## config.mk

```make
export PLATFORM = asap7
export DESIGN_NAME = cmd_queue_arbiter_flat
export DESIGN_NICKNAME = d
export VERILOG_FILES = /design/src/rtl/cmd_queue_arbiter_pkg.sv /design/src/rtl/cmd_queue_arbiter_if.sv /design/src/rtl/cmd_queue_arbiter_rr_pick.sv /design/src/rtl/cmd_queue_arbiter.sv /design/src/flat_wrapper.sv
export SDC_FILE = /design/constraint.sdc
export NUM_CORES = 1
export LEC_CHECK = 0
export ABC_AREA = 1
export BUFFER_PORTS_ARGS = -buffer_cell BUFx2_ASAP7_75t_R
export CORE_MARGIN = 1
export CORE_UTILIZATION = 55
export CORNER = TC
export DETAILED_ROUTE_END_ITERATION = 10
export GPL_ROUTABILITY_DRIVEN = 0
export PLACE_DENSITY_LB_ADDON = 0.3
export SLEW_MARGIN = 10
export SYNTH_ARGS = -nofsm -noshare
export SYNTH_HDL_FRONTEND = slang
export SYNTH_SLANG_ARGS = --single-unit
```

## constraint.sdc

```tcl
# times in ps, capacitances in fF
create_clock -name i_clk -period 519 [get_ports i_clk]
set_input_delay 51.9 -clock i_clk [delete_from_list [all_inputs] [get_ports i_clk]]
set_output_delay 51.9 -clock i_clk [all_outputs]
set_load 2 [all_outputs]
```

## src/rtl/cmd_queue_arbiter_pkg.sv

```systemverilog
// Shared types and constants for the command-queue write-port arbiter.
// The cmd_queue instance uses the same CMDQ_* constants so both sides agree on sizing.
package cmd_queue_arbiter_pkg;

    localparam int CMDQ_NUM_REQ = 2;
    localparam int CMDQ_DEPTH   = 16;

    typedef struct packed {
        logic [3:0]  opcode;
        logic [11:0] addr;
    } cmd_t;

    typedef enum logic {
        IDLE  = 1'b0,
        BURST = 1'b1
    } arb_state_t;

    function automatic int next_idx(input int idx, input int n);
        return (idx + 1 == n) ? 0 : idx + 1;
    endfunction

endpackage

```

## src/rtl/cmd_queue_arbiter_if.sv

```systemverilog
// Bundle of per-source request handshakes plus the FIFO-side write, pop and status signals.
// Handshake: a beat moves when i_req_valid[i] & o_req_ready[i] on a rising edge; ready never looks at data.
interface cmd_queue_arbiter_if
    import cmd_queue_arbiter_pkg::*;
#(
    parameter int NUM_REQ = CMDQ_NUM_REQ,
    parameter int DEPTH   = CMDQ_DEPTH
);
    localparam int IDW = $clog2(NUM_REQ);
    localparam int LW  = $clog2(DEPTH) + 1;

    logic [NUM_REQ-1:0]       i_req_valid;
    logic [NUM_REQ-1:0]       i_req_last;
    cmd_t [NUM_REQ-1:0]       i_req_data;
    logic [NUM_REQ-1:0]       o_req_ready;
    logic                     i_fifo_read;
    logic                     o_fifo_write;
    cmd_t                     o_fifo_data;
    logic [LW-1:0]            o_level;
    logic                     o_full;
    logic [IDW-1:0]           o_grant_id;
    logic                     o_busy;

    modport master (
        output i_req_valid, i_req_last, i_req_data, i_fifo_read,
        input  o_req_ready, o_fifo_write, o_fifo_data, o_level, o_full, o_grant_id, o_busy
    );

    modport slave (
        input  i_req_valid, i_req_last, i_req_data, i_fifo_read,
        output o_req_ready, o_fifo_write, o_fifo_data, o_level, o_full, o_grant_id, o_busy
    );

endinterface

```

## src/rtl/cmd_queue_arbiter_rr_pick.sv

```systemverilog
// Combinational rotate-priority encoder: first set request at or above ptr, wrapping around.
module rr_pick #(
    parameter  int N   = 2,
    localparam int IDW = $clog2(N)
) (
    input  logic [N-1:0]   req,
    input  logic [IDW-1:0] ptr,
    output logic [N-1:0]   gnt_onehot,
    output logic [IDW-1:0] gnt_id,
    output logic           any
);

    always_comb begin
        gnt_onehot = '0;
        gnt_id     = '0;
        any        = 1'b0;
        // Outer loop walks priority order from ptr; inner loop maps it to a bit position.
        for (int i = 0; i < N; i++) begin
            for (int j = 0; j < N; j++) begin
                if (!any && (j == (int'(ptr) + i) % N) && req[j]) begin
                    any           = 1'b1;
                    gnt_onehot[j] = 1'b1;
                    gnt_id        = IDW'(j);
                end
            end
        end
    end

endmodule

```

## src/rtl/cmd_queue_arbiter.sv

```systemverilog
// Round-robin arbiter for the command FIFO write port with burst lock and a credit counter
// that blocks any write into a full FIFO.
module cmd_queue_arbiter
    import cmd_queue_arbiter_pkg::*;
#(
    parameter int NUM_REQ = CMDQ_NUM_REQ,
    parameter int DEPTH   = CMDQ_DEPTH
) (
    input  logic                i_clk,
    input  logic                i_rstn,
    cmd_queue_arbiter_if.slave  bus,
    output arb_state_t          o_dbg_state
);

    localparam int IDW = $clog2(NUM_REQ);
    localparam int LW  = $clog2(DEPTH) + 1;

    arb_state_t         state_q, state_d;
    logic [IDW-1:0]     owner_q, owner_d;
    logic [IDW-1:0]     rr_ptr_q, rr_ptr_d;
    logic [IDW-1:0]     grant_q, grant_d;
    logic [LW-1:0]      level_q, level_d;
    logic               fifo_write_q, fifo_write_d;
    cmd_t               fifo_data_q, fifo_data_d;

    logic [NUM_REQ-1:0] pick_onehot;
    logic [IDW-1:0]     pick_id;
    logic               pick_any;
    logic               space;
    logic               pop;
    logic               accept;
    logic               sel_valid;
    logic [IDW-1:0]     sel_id;
    logic [NUM_REQ-1:0] ready;

    rr_pick #(.N(NUM_REQ)) u_rr_pick (
        .req        (bus.i_req_valid),
        .ptr        (rr_ptr_q),
        .gnt_onehot (pick_onehot),
        .gnt_id     (pick_id),
        .any        (pick_any)
    );

    // The registered write still in flight already owns a FIFO slot.
    assign space   = ({1'b0, level_q} + (LW+1)'(fifo_write_q)) < (LW+1)'(DEPTH);
    assign pop     = bus.i_fifo_read && (level_q != '0);
    assign level_d = level_q + LW'(fifo_write_q) - LW'(pop);

    always_comb begin
        state_d      = state_q;
        owner_d      = owner_q;
        rr_ptr_d     = rr_ptr_q;
        grant_d      = grant_q;
        fifo_write_d = 1'b0;
        fifo_data_d  = fifo_data_q;
        sel_id       = pick_id;
        sel_valid    = pick_any;
        ready        = pick_onehot;

        if (state_q == BURST) begin
            sel_id         = owner_q;
            sel_valid      = bus.i_req_valid[owner_q];
            ready          = '0;
            ready[owner_q] = 1'b1;
        end

        if (!(space && i_rstn)) begin
            ready = '0;
        end

        accept = sel_valid && space && i_rstn;

        if (accept) begin
            fifo_write_d = 1'b1;
            fifo_data_d  = bus.i_req_data[sel_id];
            grant_d      = sel_id;
            if (bus.i_req_last[sel_id]) begin
                state_d  = IDLE;
                rr_ptr_d = IDW'(next_idx(int'(sel_id), NUM_REQ));
            end else begin
                state_d = BURST;
                owner_d = sel_id;
            end
        end
    end

    always_ff @(posedge i_clk or negedge i_rstn) begin
        if (!i_rstn) begin
            state_q      <= IDLE;
            owner_q      <= '0;
            rr_ptr_q     <= '0;
            grant_q      <= '0;
            level_q      <= '0;
            fifo_write_q <= 1'b0;
            fifo_data_q  <= '0;
        end else begin
            state_q      <= state_d;
            owner_q      <= owner_d;
            rr_ptr_q     <= rr_ptr_d;
            grant_q      <= grant_d;
            level_q      <= level_d;
            fifo_write_q <= fifo_write_d;
            fifo_data_q  <= fifo_data_d;
        end
    end

    assign bus.o_req_ready  = ready;
    assign bus.o_fifo_write = fifo_write_q;
    assign bus.o_fifo_data  = fifo_data_q;
    assign bus.o_level      = level_q;
    assign bus.o_full       = (level_q == LW'(DEPTH));
    assign bus.o_grant_id   = grant_q;
    assign bus.o_busy       = (state_q == BURST) || fifo_write_q;
    assign o_dbg_state      = state_q;

endmodule

```

## src/flat_wrapper.sv

```systemverilog
// flat-port wrapper written by rule: the top's interface ports become plain ports
module cmd_queue_arbiter_flat import cmd_queue_arbiter_pkg::*;
#(
    parameter int NUM_REQ = CMDQ_NUM_REQ,
    parameter int DEPTH   = CMDQ_DEPTH
)
  (i_clk, i_rstn, o_dbg_state, bus_i_req_valid, bus_i_req_last, bus_i_req_data, bus_i_fifo_read, bus_o_req_ready, bus_o_fifo_write, bus_o_fifo_data, bus_o_level, bus_o_full, bus_o_grant_id, bus_o_busy);
  cmd_queue_arbiter_if #(.NUM_REQ(NUM_REQ), .DEPTH(DEPTH)) bus_i ();
  input  logic i_clk;
  input  logic i_rstn;
  output arb_state_t o_dbg_state;
  input wire logic [$bits(bus_i.i_req_valid)-1:0] bus_i_req_valid;
  input wire logic [$bits(bus_i.i_req_last)-1:0] bus_i_req_last;
  input wire logic [$bits(bus_i.i_req_data)-1:0] bus_i_req_data;
  input wire logic [$bits(bus_i.i_fifo_read)-1:0] bus_i_fifo_read;
  output wire logic [$bits(bus_i.o_req_ready)-1:0] bus_o_req_ready;
  output wire logic [$bits(bus_i.o_fifo_write)-1:0] bus_o_fifo_write;
  output wire logic [$bits(bus_i.o_fifo_data)-1:0] bus_o_fifo_data;
  output wire logic [$bits(bus_i.o_level)-1:0] bus_o_level;
  output wire logic [$bits(bus_i.o_full)-1:0] bus_o_full;
  output wire logic [$bits(bus_i.o_grant_id)-1:0] bus_o_grant_id;
  output wire logic [$bits(bus_i.o_busy)-1:0] bus_o_busy;
  assign bus_i.i_req_valid = bus_i_req_valid;
  assign bus_i.i_req_last = bus_i_req_last;
  assign bus_i.i_req_data = bus_i_req_data;
  assign bus_i.i_fifo_read = bus_i_fifo_read;
  assign bus_o_req_ready = bus_i.o_req_ready;
  assign bus_o_fifo_write = bus_i.o_fifo_write;
  assign bus_o_fifo_data = bus_i.o_fifo_data;
  assign bus_o_level = bus_i.o_level;
  assign bus_o_full = bus_i.o_full;
  assign bus_o_grant_id = bus_i.o_grant_id;
  assign bus_o_busy = bus_i.o_busy;
  cmd_queue_arbiter #(.NUM_REQ(NUM_REQ), .DEPTH(DEPTH)) u_core (.i_clk(i_clk), .i_rstn(i_rstn), .bus(bus_i), .o_dbg_state(o_dbg_state));
endmodule
```

==> flow_summary.yaml, run 1 <==
status:
  status: "finished clean"
drt:
  dr_wl_m4_um: 47
  via_per_inst: 5.32
  wl_m3_um: 202
  initialDrtViolationCount: 30
  antenna_left: 0
  drc: 0
  routed_wl_um: 437
  post_drt_wl_per_cell_um: 1.27
  vias: 1830
  wl_m2_um: 149
  firstDrtPassIters: 2
timing:
  final.setup_skew_ps: 5.11
  relSlewSlack: 0.619
  finalSetupViolCount: 0
  max_freq_ghz: 2.43
  finalCriticalPeriod_ps: 411
  finalCritPeriodShare: 0.792
  rsz0062_at_grt: "no"
  tightest_slew_ps: 122
  hold_viol: 0
  hold_ws_ps: 10.0
  slew_viol_final: 0
  finalSetupTns_ps: 0
clock_tree:
  clock-sinks: 26
  ctsResizeCount: 0
  ctsHoldBuffers: 0
  cts_setup_buffers: 0
  cts_made_buffers: 3
  clk_pin_slew_ps: 45
  ctsHtreeMaxLevel: 1
  clock_path_buffers: 2
  cts_tree: "done"
  cts-root-buf: "BUFx2"
  clk_latency_ps: 51
finish:
  area_growth_pct: 23.4
  finalNonFillerCells: 344
  nFillCells: 277
  finalNetCount: 335
  insertedDiodeCount: 0
  seqCellArea_um2: 9.86
  multiInputGateArea_um2: 12.1
  drive_gt1_frac: 0.299
  final_util: 0.698
logic_synthesis:
  netlist.area_leader.share: 0.377
  synth.distinct_cells: 26
  synthFlopType: "DFFASRHQNx1"
  syn_area_um2: 26.2
  synth.avg_cell_area_um2: 0.125
  synth-seq-cells: 26
  ys_seq_area_frac: 0.377
  synthTopCellsByArea: "DFFASRHQNx1 38%, OAI21x1 11%, NOR2x1 9.0%, INVx1 8.9%, NAND2x1 7.4%"
  yosysWarningCount: 1
  yosys.area.top_type: "DFFASRHQNx1"
  async_reset_ff_frac: 1.00
  syn-instance-count: 210
  yosys-top-cells-count: "53 x INVx1, 27 x NOR2x1, 26 x DFFASRHQNx1"
  yosysMostFrequentCell: "INVx1"
floorplan:
  core-area_um2: 46.3
  die-area_um2: 79.2
  num_rows: 25
  top_level_ports: 67
  start_util: 0.565
  dieHeight_um: 8.90
  die_w_um: 8.90
global_routing:
  overflow: 0
  grt_pass1_vias: 1800
  grt_use_total: 0.0717
  grt_pass1_wl_um: 726
  grt_max_degree: 34
worst_setup_path:
  cp-end-kind: "register"
  critPathKind: "register to register"
  start_kind: "register"
  required_ps: 560
  crit_fanout: 9
  worstPathArrival_ps: 453
worst_hold_path:
  hp-class: "input pin to asynchronous set/reset pin"
power_and_ir_drop:
  power.total_uw: 390
  p_leak_nw: 20.0
  max-vdd-ir-drop_mv: 2.29
  powerDensity_nw_per_um2: 12100
placement:
  portBuffers: 66
  dp.cells: 340
  hpwl_um: 357
run:
  drv_cap: 0
==> cell usage in the layout (no fill, tap or decap) <==
| cell type | netlist | routed |
|---|---|---|
| AND3x1 | 1 | 1 |
| INVx1 | 53 | 53 |
| OA21x2 | 3 | 3 |
| INVx6 | 1 | 1 |
| NAND2x2 | 5 | 5 |
| AO21x1 | 17 | 17 |
| BUFx8 | 0 | 1 |
| OAI21x1 | 25 | 25 |
| OA211x2 | 1 | 1 |
| NAND3x1 | 2 | 2 |
| TIEHIx1 | 1 | 26 |
| XOR2x2 | 3 | 3 |
| AOI21x1 | 3 | 3 |
| BUFx3 | 1 | 1 |
| XOR2x1 | 1 | 1 |
| FAx1 | 1 | 1 |
| DFFASRHQNx1 | 26 | 26 |
| BUFx2 | 2 | 69 |
| AND2x2 | 3 | 3 |
| NOR2x1 | 27 | 27 |
| OR3x1 | 1 | 1 |
| NAND2x1 | 22 | 22 |
| NOR2x2 | 1 | 1 |
| NOR3x1 | 1 | 1 |
==> flip-flops by register name, indices dropped and copies added (netlist names) <==
signal / count
u_core.bus.o_fifo_write: 1
u_core.bus.o_fifo_data: 16
u_core.owner_q: 1
u_core.bus.o_grant_id: 1
u_core.bus.o_level: 5
u_core.o_dbg_state: 1
u_core.rr_ptr_q: 1
==> metal layers <==
layer | track usage | vias up | part of all wire
M1 | - | 756 | -
M2 | 0.145 | 929 | 0.34
M3 | 0.140 | 102 | 0.46
M4 | 0.0317 | 43 | 0.11
M5 | 0.0354 | 0 | 0.085
M6 | 0 | 0 | 0
M7 | 0 | - | 0
==> critical path, cell delays in order (launching register included) <==
cell         delay (ps)
DFFASRHQNx1         108
NAND2x1              34
NOR2x1               19
AOI21x1              36
NOR2x1               24
INVx1                14
AND2x2               25
NOR2x1               15
FAx1                 43
NOR2x1               23
AO21x1               25
XOR2x2               32
==> where the power goes <==
| part | internal [mW] | switching [mW] | total [mW] |
|---|---|---|---|
| Sequential | 0.100 | 0.0248 | 0.125 |
| Clock | 0.0125 | 0.0179 | 0.0304 |
| Combinational | 0.0972 | 0.137 | 0.234 |
| Total | 0.210 | 0.180 | 0.390 |
==> metrics by stage <==
step | setup slack [ps] | instance area (µm²)
floorplan | 152 | 27.3
global placement | 121 | 31.9
detailed placement | 112 | 31.9
CTS | 108 | 32.3
global route | 94.6 | 32.3
finish | 108 | 32.3
==> area by class of cell <==
type | instances | share of cell area
Clock buffer | 4 | 0.0122
Inverter | 54 | 0.0754
Multi-Input combinational cell | 117 | 0.375
Sequential cell | 26 | 0.305
Tap cell | 50 | 0.0451
Tie cell | 26 | 0.0352
Timing Repair Buffer | 67 | 0.152
==> kinds of logic (layout without fill, tap and decap cells) <==
group / count (synthesis) / count (layout) / share of synthesized area
xor+xnor: 4 / 4 / 0.0251
simple gates: 63 / 63 / 0.232
fa+ha+maj: 1 / 1 / 0.00780
flops: 26 / 26 / 0.377
other cells: 1 / 26 / 0.00167
compound gates: 49 / 49 / 0.198
buf+inv: 66 / 125 / 0.159
==> final timing paths <==
| path | endpoint | from | depth (start not counted) | slack, ps |
|---|---|---|---|---|
| setup / recovery | u_core.bus.o_level[4]$_DFF_PN0_ | u_core.bus.o_level[1]$_DFF_PN0_ | 11 | 108 |
| hold / removal | u_core.bus.o_fifo_data[12]$_DFFE_PN0P_ | i_rstn | 1 | 10 |
| setup reg to reg | u_core.bus.o_level[4]$_DFF_PN0_ | u_core.bus.o_level[1]$_DFF_PN0_ | 11 | 108 |
| hold reg to reg | u_core.rr_ptr_q$_DFFE_PN0P_ | u_core.rr_ptr_q$_DFFE_PN0P_ | 3 | 64 |
| max in group asynchronous | u_core.bus.o_fifo_data[7]$_DFFE_PN0P_ | i_rstn | 1 | 476 |
| min in group i_clk | u_core.rr_ptr_q$_DFFE_PN0P_ | bus_i_req_last[0] | 3 | 13 |
Note: power is estimated with default switching activity, not from simulation.
==> run 2, diff against run 1 <==
--- a/config.mk
+++ b/config.mk
@@ -8,7 +8,7 @@
 export ABC_AREA = 1
 export BUFFER_PORTS_ARGS = -buffer_cell BUFx2_ASAP7_75t_R
 export CORE_MARGIN = 1
-export CORE_UTILIZATION = 55
+export CORE_UTILIZATION = 52
 export CORNER = TC
 export DETAILED_ROUTE_END_ITERATION = 10
 export GPL_ROUTABILITY_DRIVEN = 0
==> constraint.sdc (replaced) <==
# times in ps, capacitances in fF
create_clock -name i_clk -period 430 [get_ports i_clk]
set_input_delay 43 -clock i_clk [delete_from_list [all_inputs] [get_ports i_clk]]
set_output_delay 43 -clock i_clk [all_outputs]
set_load 2 [all_outputs]
==> run 2 against run 1 <==
Via count down 1.9%; maximum frequency is 10% higher; combinational power is 28% higher; sequential share of layout area shrank 0.16 points; worst setup slack got worse by 51 ps; cell area increased by 0.54%; count of clock-buffer cells in the layout down 1; largest power group unchanged; largest cell class unchanged; critical endpoint unchanged; critical path depth did not move; routed wire length shrank 0.92%; highest routed layer unchanged; non-clock buffer count increased by 4; first-iteration DRC count shrank 37%; sequential power rose by 13%.
==> flow_summary.yaml, run 2 (synthesis results as in run 1) <==
clock_tree:
  cts_setup_buffers: 0
  clock-sinks: 26
  cts_made_buffers: 3
  clk_pin_slew_ps: 40
  ctsResizeCount: 0
  ctsHoldBuffers: 0
  clk_latency_ps: 49
  cts-root-buf: "BUFx2"
  ctsHtreeMaxLevel: 1
  cts_tree: "done"
  clock_path_buffers: 2
drt:
  vias: 1795
  drc: 0
  wl_m2_um: 142
  firstDrtPassIters: 2
  dr_wl_m4_um: 66
  antenna_left: 0
  via_per_inst: 5.17
  wl_m3_um: 198
  routed_wl_um: 433
  post_drt_wl_per_cell_um: 1.25
  initialDrtViolationCount: 19
timing:
  final.setup_skew_ps: 4.57
  rsz0062_at_grt: "no"
  finalSetupTns_ps: 0
  slew_viol_final: 0
  finalCriticalPeriod_ps: 373
  tightest_slew_ps: 101
  fin_ws_ps: 56.8
  max_freq_ghz: 2.68
  finalCritPeriodShare: 0.868
  relSlewSlack: 0.683
  hold_viol: 0
  finalSetupViolCount: 0
finish:
  area_growth_pct: 24.1
  finalNetCount: 339
  insertedDiodeCount: 0
  drive_gt1_frac: 0.306
  layout_common_cells: "69 x BUFx2, 53 x INVx1, 27 x NOR2x1"
  final_common_cell: "BUFx2"
  largest_reg_flops: 16
global_routing:
  grt_pass1_vias: 1825
  grt_use_total: 0.0722
  overflow: 0
  grt_pass1_wl_um: 746
  grt_max_degree: 34
worst_setup_path:
  cp-end-kind: "register"
  critPathKind: "register to register"
  required_ps: 464
  worstPathArrival_ps: 408
  ff2ff_path_depth: 11
  start_kind: "register"
  crit_fanout: 4
placement:
  portBuffers: 66
  hpwl_um: 367
  dp_slack_ps: 64.4
power_and_ir_drop:
  powerDensity_nw_per_um2: 14400
  max-vdd-ir-drop_mv: 3.21
  p_leak_nw: 20.2
status:
  status: "finished clean"
floorplan:
  top_level_ports: 67
  start_util: 0.552
  num_rows: 25
  die-area_um2: 82.7
  die_w_um: 9.09
  dieHeight_um: 9.09
  core-area_um2: 47.4
run:
  drv_cap: 0
worst_hold_path:
  hold_depth: 3
  hp-class: "input pin to register"
run 2: cell types whose count changed in the layout (fill, tap and decap cells not counted):
cell | before | now
BUFx8 | 1 | 0
BUFx3 | 1 | 5
run 2: through the flow:
step / power, mW / hold WS [ps] / instances / area, µm² / utilization
after floorplan: 0.403 / 21.8 / 235 / 27.3 / -
after global placement: 0.441 / 65.6 / 344 / 32.3 / 0.681
after detailed placement: 0.445 / 66.1 / 344 / 32.3 / 0.681
after CTS: 0.471 / 6.51 / 347 / 32.5 / 0.685
after global routing: 0.489 / 4.99 / 347 / 32.5 / 0.685
final: 0.467 / 6.92 / 347 / 32.5 / 0.685
run 2: worst paths after layout:
check,start,to,slack [ps]
setup / recovery,u_core.bus.o_level[3]$_DFF_PN0_,u_core.bus.o_level[4]$_DFF_PN0_,57
hold / removal,bus_i_req_last[0],u_core.rr_ptr_q$_DFFE_PN0P_,7
setup reg to reg,u_core.bus.o_level[3]$_DFF_PN0_,u_core.bus.o_level[4]$_DFF_PN0_,57
hold reg to reg,u_core.rr_ptr_q$_DFFE_PN0P_,u_core.rr_ptr_q$_DFFE_PN0P_,63
max in group asynchronous,i_rstn,u_core.bus.o_level[1]$_DFF_PN0_,391
min in group asynchronous,i_rstn,u_core.bus.o_grant_id$_DFFE_PN0P_,10
run 2: where the power goes:
group	switching [mW]	internal (mW)	leakage (nW)
Combinational	0.177	0.123	15.5
Clock	0.0197	0.00734	0.205
Sequential	0.0195	0.121	4.46
Total	0.216	0.251	20.2
run 2: layout make-up:
class / instances / area, µm²
Clock buffer: 3 / 0.219
Fill cell: 295 / 14.9
Inverter: 54 / 2.43
Multi-Input combinational cell: 117 / 12.1
Sequential cell: 26 / 9.86
Tap cell: 50 / 1.46
Tie cell: 26 / 1.14
Timing Repair Buffer: 71 / 5.25
run 2: critical path: stages, from the launching register on:
cell and delay (ps):
DFFASRHQNx1 81, NAND2x1 25, NOR2x1 19, AOI21x1 35, NOR2x1 25, INVx1 14
AND2x2 26, NOR2x1 15, FAx1 38, NOR2x1 22, AO21x1 25, XOR2x2 32
run 2: per-layer routing:
layer | part of all wire | GRT usage | vias up
M6 | 0 | 0 | 0
M1 | - | - | 763
M7 | 0 | 0 | -
M4 | 0.15 | 0.0434 | 30
M3 | 0.46 | 0.141 | 105
M2 | 0.33 | 0.137 | 897
M5 | 0.060 | 0.0335 | 0
==> run 3, diff against run 2 <==
--- a/config.mk
+++ b/config.mk
@@ -7,6 +7,8 @@
 export LEC_CHECK = 0
 export ABC_AREA = 1
 export BUFFER_PORTS_ARGS = -buffer_cell BUFx2_ASAP7_75t_R
+export CAP_MARGIN = 25
+export CORE_ASPECT_RATIO = 0.8
 export CORE_MARGIN = 1
 export CORE_UTILIZATION = 52
 export CORNER = TC
==> run 3 against run 2 <==
Via count down 1.4%; total power is 0.52% higher; non-clock buffer count is 1 lower; cell count decreased by 1.2%; core utilization is 2.5 points lower; critical path depth stayed put; hold slack worse by 4.7 ps; global-route usage shrank 0.35 points; worst setup slack gained 3.7 ps; clock skew rose by 0.60 ps; count of clock-buffer cells in the layout unchanged; highest routed layer unchanged.
==> flow_summary.yaml, run 3 (synthesis results as in run 1) <==
worst_setup_path:
  r2r_slack_ps: 61
  start_kind: "register"
  cp-end-kind: "register"
  r2r-end: "u_core.bus.o_level[4]$_DFF_PN0_"
  crit_fanout: 4
  crit_top_cell: "NOR2x1"
  required_ps: 469
  path_buf_inv: 1
  ff2ff_path_depth: 11
  cpPeakStageDelay_ps: 81
  r2r-start: "u_core.bus.o_level[3]$_DFF_PN0_"
  worstPathArrival_ps: 409
  slowest_stage: "DFFASRHQNx1"
  crit_chain: "NAND2x1 > NOR2x1 > AOI21x1 > NOR2x1 > INVx1 > AND2x2 > NOR2x1 > FAx1 > NOR2x1 > AO21x1 > XOR2x2"
  critPathKind: "register to register"
  cpLargestDelayFamily: "simple AND/OR/NAND/NOR gates"
finish:
  stdcell_area_um2: 32.3
  finalNetCount: 338
  layout_common_cells: "69 x BUFx2, 53 x INVx1, 27 x NOR2x1"
  largest_reg_flops: 16
  final_common_cell: "BUFx2"
  area_growth_pct: 23.6
  insertedDiodeCount: 0
  final_util: 0.661
  drive_gt1_frac: 0.306
clock_tree:
  ctsHoldBuffers: 0
  clk_latency_ps: 50
  cts-root-buf: "BUFx2"
  cts_setup_buffers: 0
  cts_tree: "done"
  clock_path_buffers: 2
  clock-sinks: 26
  clk_pin_slew_ps: 42
  cts_made_buffers: 3
  ctsResizeCount: 0
  ctsHtreeMaxLevel: 1
power_and_ir_drop:
  max-vdd-ir-drop_mv: 5.11
  power.total_uw: 469
  powerDensity_nw_per_um2: 14500
  p_leak_nw: 20.2
worst_hold_path:
  hp-class: "input pin to asynchronous set/reset pin"
floorplan:
  top_level_ports: 67
  die_w_um: 9.93
  core-area_um2: 49.0
  dieHeight_um: 8.35
  start_util: 0.535
  num_rows: 23
  die-area_um2: 82.9
timing:
  tightest_slew_ps: 116
  rsz0062_at_grt: "no"
  finalCriticalPeriod_ps: 369
  finalCritPeriodShare: 0.859
  finalSetupTns_ps: 0
  hold_ws_ps: 2.25
  slew_viol_final: 0
  hold_viol: 0
  relSlewSlack: 0.637
  final.setup_skew_ps: 5.17
  finalSetupViolCount: 0
  max_freq_ghz: 2.71
status:
  status: "finished clean"
placement:
  portBuffers: 66
  place_area_um2: 32.0
  hpwl_um: 364
global_routing:
  grt_use_total: 0.0686
  grt_pass1_vias: 1819
  grt_max_degree: 35
  grt_pass1_wl_um: 740
  overflow: 0
drt:
  drc: 0
  wl_m2_um: 152
  vias: 1769
  post_drt_wl_per_cell_um: 1.26
  initialDrtViolationCount: 29
  wl_m3_um: 192
  via_per_inst: 5.16
  dr_wl_m4_um: 60
  routed_wl_um: 433
  antenna_left: 0
  firstDrtPassIters: 3
run:
  drv_cap: 0
run 3: report_power, final:
part	internal (mW)	switching (mW)
logic	0.123	0.177
clock network	0.00827	0.0211
registers	0.121	0.0196
total	0.252	0.217
run 3: stage by stage:
stage / setup slack [ps] / cells
floorplan: 62.8 / 235
global placement: 72.4 / 339
detailed placement: 65.2 / 339
CTS: 61.2 / 343
global route: 48.2 / 343
finish: 60.6 / 343
run 3: worst max path at each step:
stage / startpoint / end / slack [ps] / depth (start not counted)
6_report: u_core.bus.o_level[3]$_DFF_PN0_ / u_core.bus.o_level[4]$_DFF_PN0_ / 61 / 11
3_5_place_dp: u_core.bus.o_level[3]$_DFF_PN0_ / u_core.bus.o_level[4]$_DFF_PN0_ / 65 / 11
2_1_floorplan: u_core.bus.o_level[1]$_DFF_PN0_ / u_core.bus.o_level[4]$_DFF_PN0_ / 63 / 12
5_1_grt: u_core.bus.o_level[3]$_DFF_PN0_ / u_core.bus.o_level[4]$_DFF_PN0_ / 48 / 11
3_3_place_gp: u_core.bus.o_level[3]$_DFF_PN0_ / u_core.bus.o_level[4]$_DFF_PN0_ / 72 / 11
4_1_cts: u_core.bus.o_level[3]$_DFF_PN0_ / u_core.bus.o_level[4]$_DFF_PN0_ / 61 / 11
run 3: routing by layer:
metal  GRT usage  part of all wire  vias to the layer above
M1             -                 -                      762
M2         0.139              0.35                      867
M3         0.131              0.44                      109
M4        0.0372              0.14                       31
M5        0.0308             0.065                        0
M6             0                 0                        0
M7             0                 0                        -
run 3: final cells by class:
| cell class | instances | area (µm²) |
|---|---|---|
| flip-flops and latches | 26 | 9.86 |
| well taps | 46 | 1.34 |
| clock inverters | 1 | 0.0729 |
| fillers | 292 | 16.6 |
| inverters | 54 | 2.43 |
| multi-input cells | 117 | 12.1 |
| tie cells | 26 | 1.14 |
| repair buffers | 70 | 5.16 |
| clock buffers | 3 | 0.219 |
